===== config.mk =====
export PLATFORM = asap7
export DESIGN_NAME = trit_spi_arbiter
export DESIGN_NICKNAME = d
export VERILOG_FILES = /design/src/rtl/trit_spi_arbiter.sv
export SDC_FILE = /design/constraint.sdc
export NUM_CORES = 1
export LEC_CHECK = 0
export ABC_AREA = 1
export BUFFER_PORTS_ARGS = -buffer_cell BUFx2_ASAP7_75t_R
export CAP_MARGIN = 20
export CORE_MARGIN = 1
export CORE_UTILIZATION = 40
export CORNER = TC
export CTS_BUF_LIST = BUFx4_ASAP7_75t_R BUFx8_ASAP7_75t_R
export CTS_CLUSTER_DIAMETER = 30
export DETAILED_ROUTE_END_ITERATION = 6
export HOLD_SLACK_MARGIN = 2.0
export PLACE_DENSITY = 0.66
export SYNTH_ARGS = -nofsm -noshare
export SYNTH_HDL_FRONTEND = slang
export SYNTH_SLANG_ARGS = --single-unit
export TNS_END_PERCENT = 1

===== constraint.sdc =====
# times in ps, capacitances in fF
create_clock -name I_clk -period 220 [get_ports I_clk]
set_input_delay 22 -clock I_clk [delete_from_list [all_inputs] [get_ports I_clk]]
set_output_delay 22 -clock I_clk [all_outputs]
set_load 3 [all_outputs]

===== src/rtl/trit_spi_arbiter.sv =====
// Two-requester round-robin arbiter and sequencer for a trit-serial SPI link.
// Latency: request sampled in IDLE -> done pulse 2+2*TRITS*CLK_DIV cycles later.
// Backpressure: requests are level-held and wait while busy; sampled only in IDLE.
module trit_spi_arbiter #(
    parameter int TRITS   = 3,
    parameter int CLK_DIV = 2
) (
    input  logic                 I_clk,
    input  logic                 I_rst,
    input  logic                 I_req_a,
    input  logic [2*TRITS-1:0]   I_data_a,
    output logic                 O_done_a,
    input  logic                 I_req_b,
    input  logic [2*TRITS-1:0]   I_data_b,
    output logic                 O_done_b,
    output logic [2*TRITS-1:0]   O_rdata,
    output logic                 O_err,
    output logic                 O_busy,
    output logic                 O_cs,
    output logic [1:0]           O_mosi,
    input  logic [1:0]           I_miso,
    output logic [1:0]           O_sck
);

    localparam int W  = 2 * TRITS;
    localparam int DW = (CLK_DIV > 1) ? $clog2(CLK_DIV) : 1;
    localparam int TW = (TRITS > 1) ? $clog2(TRITS) : 1;

    typedef enum logic [2:0] {
        S_IDLE,
        S_LOAD,
        S_SETUP,
        S_SAMPLE,
        S_DONE
    } state_t;

    state_t        state, state_nxt;
    logic [DW-1:0] div_cnt;
    logic [TW-1:0] trit_cnt;
    logic [W-1:0]  tx_sr, rx_sr, tx_shift, rx_shift, data_sel;
    logic          gnt_b, last_b, pick_b, div_last, trit_last, tx_bad, err;

    always_comb begin
        pick_b   = (I_req_a && I_req_b) ? !last_b : I_req_b;
        data_sel = pick_b ? I_data_b : I_data_a;
        tx_bad   = 1'b0;
        for (int i = 0; i < TRITS; i++) begin
            if (data_sel[2*i +: 2] == 2'b11) tx_bad = 1'b1;
        end
        div_last  = (div_cnt == DW'(CLK_DIV - 1));
        trit_last = (trit_cnt == TW'(TRITS - 1));
        tx_shift  = tx_sr << 2;
        rx_shift  = rx_sr << 2;
        rx_shift[1:0] = I_miso;
    end

    always_ff @(posedge I_clk) begin
        if (I_rst) state <= S_IDLE;
        else       state <= state_nxt;
    end

    always_comb begin
        state_nxt = state;
        case (state)
            S_IDLE:   if (I_req_a || I_req_b) state_nxt = S_LOAD;
            S_LOAD:   state_nxt = S_SETUP;
            S_SETUP:  if (div_last) state_nxt = S_SAMPLE;
            S_SAMPLE: if (div_last) state_nxt = trit_last ? S_DONE : S_SETUP;
            S_DONE:   state_nxt = S_IDLE;
            default:  state_nxt = S_IDLE;
        endcase
    end

    // The word is captured on the IDLE->LOAD edge so its MSB trit is on the line during LOAD.
    always_ff @(posedge I_clk) begin
        if (I_rst) begin
            div_cnt  <= '0;
            trit_cnt <= '0;
            tx_sr    <= '0;
            rx_sr    <= '0;
            err      <= 1'b0;
            gnt_b    <= 1'b0;
            last_b   <= 1'b1;
        end else begin
            if ((state == S_SETUP || state == S_SAMPLE) && !div_last)
                div_cnt <= div_cnt + 1'b1;
            else
                div_cnt <= '0;
            case (state)
                S_IDLE: begin
                    if (I_req_a || I_req_b) begin
                        gnt_b    <= pick_b;
                        tx_sr    <= data_sel;
                        err      <= tx_bad;
                        trit_cnt <= '0;
                    end
                end
                S_SAMPLE: begin
                    if (div_last) begin
                        tx_sr    <= tx_shift;
                        rx_sr    <= rx_shift;
                        trit_cnt <= trit_cnt + 1'b1;
                        if (I_miso == 2'b11) err <= 1'b1;
                    end
                end
                S_DONE:  last_b <= gnt_b;
                default: ;
            endcase
        end
    end

    always_comb begin
        O_busy   = (state != S_IDLE);
        O_cs     = (state == S_LOAD) || (state == S_SETUP) || (state == S_SAMPLE);
        O_sck    = (state == S_SETUP) ? 2'b10 : (state == S_SAMPLE) ? 2'b01 : 2'b00;
        O_mosi   = O_cs ? tx_sr[W-1 -: 2] : 2'b00;
        O_done_a = (state == S_DONE) && !gnt_b;
        O_done_b = (state == S_DONE) && gnt_b;
        O_rdata  = rx_sr;
        O_err    = err;
    end

endmodule

==> results of run 1 <==
[where the power goes]
part           switching [uW]  internal, uW
registers                6.78           128
clock network            34.7          26.0
logic                    65.6          63.3
total                     107           218
[per-layer routing]
metal,vias up,wire (um)
M5,0,13
M2,675,128
M1,578,-
M6,0,0
M3,62,149
M4,16,23
M7,-,0
[layout by cell type, fill, tap and decap left out]
master | synthesis | routed
AND2x2 | 11 | 9
AND2x4 | 1 | 3
AND3x1 | 2 | 2
AND5x1 | 1 | 1
AO21x1 | 7 | 7
AOI211x1 | 1 | 1
AOI21x1 | 8 | 8
BUFx2 | 2 | 26
BUFx3 | 0 | 22
BUFx4 | 0 | 3
BUFx6f | 2 | 3
DFFHQNx1 | 21 | 21
INVx1 | 24 | 21
INVx2 | 0 | 2
INVx3 | 1 | 3
INVx5 | 1 | 1
NAND2x1 | 23 | 23
NAND2x2 | 1 | 1
NOR2x1 | 18 | 17
NOR2x2 | 0 | 1
OA21x2 | 17 | 17
OAI21x1 | 7 | 7
OR3x1 | 2 | 2
OR3x2 | 1 | 1
OR4x1 | 1 | 1
[cell type report]
| class | count | area (um2) | area share |
|---|---|---|---|
| clock inverter | 1 | 0.0583 | 0.00249 |
| multi-input combinational | 101 | 9.96 | 0.426 |
| timing repair buffer | 51 | 4.26 | 0.182 |
| sequential | 21 | 6.12 | 0.262 |
| inverter | 26 | 1.30 | 0.0555 |
| tap | 48 | 1.40 | 0.0598 |
| clock buffer | 3 | 0.306 | 0.0131 |
[metrics by stage]
| stage | setup TNS, ps | utilization |
|---|---|---|
| floorplan | -54.1 | - |
| global placement | -3.29 | 0.526 |
| detailed placement | -22.7 | 0.526 |
| CTS | -256 | 0.548 |
| global route | -417 | 0.548 |
| finish | -277 | 0.548 |
[state kept, by name (all words and copies together) (netlist names)]
register	cells
state	3
tx_sr	6
O_rdata	6
O_err	1
div_cnt	1
gnt_b	1
last_b	1
trit_cnt	2
[critical path, stage by stage (launching register included)]
cell      delay, ps
DFFHQNx1         66
BUFx3            27
NAND2x1          16
NOR2x1           16
BUFx3            21
INVx1             8
BUFx3            20
[worst max path at each step]
stage	from	endpoint	slack (ps)	depth (start not counted)
2_1_floorplan	state[2]	tx_sr[3]	-16	8
3_3_place_gp	state[0]	tx_sr[2]	-3	7
3_5_place_dp	state[0]	tx_sr[2]	-12	7
4_1_cts	state[0]	O_mosi[0]	-30	6
5_1_grt	state[1]	O_mosi[0]	-37	6
6_report	state[0]	O_busy	-29	6
[synth_stat cells, drive strengths merged]
master,count
INV,26
NAND2,24
DFFHQN,21
NOR2,18
OA21,17
AND2,12
AOI21,8
AO21,7
OAI21,7
BUF,4
OR3,3
AND3,2
AND5,1
AOI211,1
OR4,1
[cells by family (layout without fill, tap and decap cells)]
family	count (synthesis)	after routing	share of synthesized area
flops	21	21	0.349
buf+inv	30	81	0.0946
compound gates	40	40	0.243
simple gates	61	61	0.314
[repair_timing]
action,4_1_cts,5_1_grt
gates cloned,0,0
endpoints found under the hold margin,0,0
resized for setup,13,1
hold buffers,0,0
endpoints found under the setup margin,11,23
setup buffers,3,0
pin swaps,2,1
==> results.toml, run 1 <==
[status]
status = "finished, violations left"
violations = "negative setup slack"

[synthesis]
synth_cells = 152
synth_warnings = 1
yosysUniqueCellTypes = 21
synth_seq_area_share = 0.349
syn_area_per_cell_um2 = 0.116
synth_area_um2 = 17.6
synth_top_area_cell = "DFFHQNx1"
syn_nets = 170
netlist_top_cells_area = "DFFHQNx1, NAND2x1, OA21x2"
synth_top_cell_area_share = 0.349
ys_seq_elements = 21

[detailed_routing]
drt_wl_total_um = 315
viasPerCell = 5.30
ant_nets = 0
drt_iter0_drc = 2
detail_route.wl_per_cell_um = 1.25
first_pass_iters = 3
vias = 1331
drc = 0

[die]
start_util = 0.412
dieArea_um2 = 74.4
dieWidth_um = 8.63
dieHeight_um = 8.63
num_rows = 24
core_area_um2 = 42.7
ioPinCount = 33

[layout]
layoutNonFillerInstCount = 251
final_layout_size_suffix_gt1_frac = 0.453
final_nets = 222
final_area_um2 = 23.4
areaGrowthSynthToFinish_pct = 33.2
fill_cells = 244
diodes = 0

[cts]
cts-root-buf = "BUFx4"
clk_pin_slew_ps = 23
clk_latency_ps = 52
htree_levels = 1
cts_sinks = 21
cts.path.max_buffers = 2
numCtsBuffers = 3
cts_tree = "built"

[hold_path]
min_to = "tx_sr[5]"
hold_depth = 3
hp-start = "I_rst"
holdCritPathClass = "primary input to flop"

[worst_setup_path]
crit_arrival_ps = 227
rr_startpoint = "state[0]"
regToRegEndpoint = "tx_sr[3]"
reg2reg_depth = 8
end_kind = "primary output"
start_kind = "flop"
worst-setup-path-type = "flop to primary output"
critical_path_required_ps = 198
cp_max_fo = 4
r2r_slack_ps = -15

[sta]
finalMaxSlewViolations = 0
relSlewSlack = 0.687
finClkSkew_ps = 2.55
grt_setup_unrepaired = "true"
hold_viol_final = 0
finalSetupViolCount = 17
max_freq_mhz = 4020
finalCritPeriodShare = 1.13
worst_pin_slew_ps = 100
period_needed_ps = 249
hold_ws_ps = 3.94
layout_setup_ws_ps = -29.0

[global_routing]
m2_usage = 0.120
grt_pass1_vias = 1367
m4_usage = 0.0196
grt_use_m3 = 0.109
grt_pass1_wl_um = 554
track_usage = 0.0561
grt_start_max_net_pins = 14
busiest_layer = "M2"
grt_overflow_total = 0

[pwr]
vdd_drop_max_mv = 2.95
power_uw = 325
leakagePower_uw = 0.0216
power-per-cell-area_nw_per_um2 = 13900

[job]
drv_cap = 0

[placement]
place.gp.congestion = 0.495
dp_slack_ps = -12.2
portBuffers = 32
hpwlAfterDp_um = 267
dpl_cell_area_um2 = 22.4
placedCellCount = 244
Note: power is estimated with default switching activity, not from simulation.
==> run 2, diff against run 1 <==
--- a/config.mk
+++ b/config.mk
@@ -15,7 +15,6 @@
 export CTS_CLUSTER_DIAMETER = 30
 export DETAILED_ROUTE_END_ITERATION = 6
 export HOLD_SLACK_MARGIN = 2.0
-export PLACE_DENSITY = 0.66
 export SYNTH_ARGS = -nofsm -noshare
 export SYNTH_HDL_FRONTEND = slang
 export SYNTH_SLANG_ARGS = --single-unit
==> constraint.sdc (replaced) <==
# times in ps, capacitances in fF
create_clock -name I_clk -period 230 [get_ports I_clk]
set_input_delay 23 -clock I_clk [delete_from_list [all_inputs] [get_ports I_clk]]
set_output_delay 23 -clock I_clk [all_outputs]
set_load 3 [all_outputs]
==> run 2 against run 1 <==
The flow still finishes with violations (negative setup slack); clock power is 3% lower; register-to-register slack better by 13 ps; final area is 1.7% lower; clock skew is 0.069 ps lower.
==> results.toml, run 2 (synthesis results as in run 1) <==
[hold_path]
holdCritPathClass = "primary input to flop"
hold_depth = 4

[detailed_routing]
wl_m2_um = 138
detail_route.wl_per_cell_um = 1.26
first_pass_iters = 2
drc = 0
vias = 1279
ant_nets = 0
viasPerCell = 5.18
drt_wl_total_um = 311
drt_iter0_drc = 12
dr_wl_m3_um = 140
route.m4.wl_um = 20

[die]
dieArea_um2 = 74.4
start_util = 0.412
dieWidth_um = 8.63
core_area_um2 = 42.7
ioPinCount = 33
num_rows = 24
dieHeight_um = 8.63

[sta]
relSlewSlack = 0.703
hold_viol_final = 0
finalMaxSlewViolations = 0
finClkSkew_ps = 2.48
worst_pin_slew_ps = 95.0
grt_setup_unrepaired = "true"
finalSetupViolCount = 9
finalCritPeriodShare = 1.02
period_needed_ps = 234
setup_tns_ps = -13.5
layout_setup_ws_ps = -3.79
max_freq_mhz = 4280

[global_routing]
grt_pass1_wl_um = 555
track_usage = 0.0563
grt_start_max_net_pins = 14
grt_pass1_vias = 1298
grt_overflow_total = 0

[worst_setup_path]
cp_max_fo = 4
crit_arrival_ps = 211
end_kind = "primary output"
worst-setup-path-type = "flop to primary output"
start_kind = "flop"
critical_path_required_ps = 207
reg2reg_depth = 6

[placement]
portBuffers = 32
hpwlAfterDp_um = 264
place.gp.congestion = 0.493
dp_slack_ps = 6.23

[cts]
clk_latency_ps = 52
htree_levels = 1
clk_pin_slew_ps = 24
numCtsBuffers = 3
cts-hold-fix-buffers = 0
cts-root-buf = "BUFx4"
cts_sinks = 21
cts_tree = "built"
cts.path.max_buffers = 2

[layout]
fill_cells = 247
final_layout_size_suffix_gt1_frac = 0.447
final_nets = 218
diodes = 0
layout_commonest_cell = "BUFx2"
final_cell_mix = "BUFx2, NAND2x1, DFFHQNx1, INVx1"
areaGrowthSynthToFinish_pct = 30.9

[pwr]
power-per-cell-area_nw_per_um2 = 13200
vdd_drop_max_mv = 2.76
leakagePower_uw = 0.0211

[status]
status = "finished, violations left"
violations = "negative setup slack"

[job]
drv_cap = 0
## run 2: cell count changes in the layout (fill, tap and decap cells not counted), moves of 2 or more
cell	delta
BUFx2	+2
BUFx3	-7
INVx2	+2
AND2x4	-2
AND2x2	+2
INVx3	-2
## run 2: final cells by class
class | instances | area [um2] | area share
inverter | 26 | 1.27 | 0.0552
sequential | 21 | 6.12 | 0.266
clock inverter | 1 | 0.0583 | 0.00254
timing repair buffer | 47 | 3.94 | 0.171
clock buffer | 3 | 0.306 | 0.0133
multi-input combinational | 101 | 9.90 | 0.431
tap | 48 | 1.40 | 0.0609
## run 2: repair_timing
item | 4_1_cts | 5_1_grt
resized for setup | 12 | 0
pin swaps | 3 | 3
endpoints found under the setup margin | 8 | 16
setup buffers | 5 | 0
## run 2: worst paths after layout
kind | slack, ps | from | endpoint
worst min register to register | 54 | trit_cnt[0] | trit_cnt[0]
worst max-delay path | -4 | state[0] | O_sck[0]
worst min-delay path | 3 | I_miso[1] | O_err
worst max register to register | -2 | state[0] | trit_cnt[1]
## run 2: stage by stage
stage | cells | utilization | instance area, um2 | hold WS [ps] | total power [uW]
after global routing | 247 | 0.539 | 23.0 | 4.08 | 314
after CTS | 247 | 0.539 | 23.0 | 2.90 | 306
final | 247 | 0.539 | 23.0 | 2.98 | 304
after global placement | 239 | 0.514 | 21.9 | 52.9 | 240
after floorplan | 152 | - | 17.6 | 43.3 | 209
after detailed placement | 239 | 0.514 | 21.9 | 53.8 | 241
## run 2: power by group
group / total (uW) / leakage [uW] / internal (uW) / switching (uW)
clock: 58.9 / 0.000409 / 24.9 / 34.0
sequential: 128 / 0.00466 / 123 / 5.75
combinational: 117 / 0.0160 / 54.5 / 62.0
total: 304 / 0.0211 / 202 / 102
## run 2: layer usage
metal  track usage  share of wire  vias up
M7               0              0        -
M6               0              0        0
M5          0.0222          0.035        0
M4          0.0185          0.064       16
M3           0.107           0.45       51
M2           0.127           0.44      642
M1               -              -      570
## run 2: worst max-delay path: stages, from the launching register on
cell	delay, ps
DFFHQNx1	60
BUFx3	29
NOR2x2	14
AND2x4	21
BUFx6f	17
BUFx6f	17
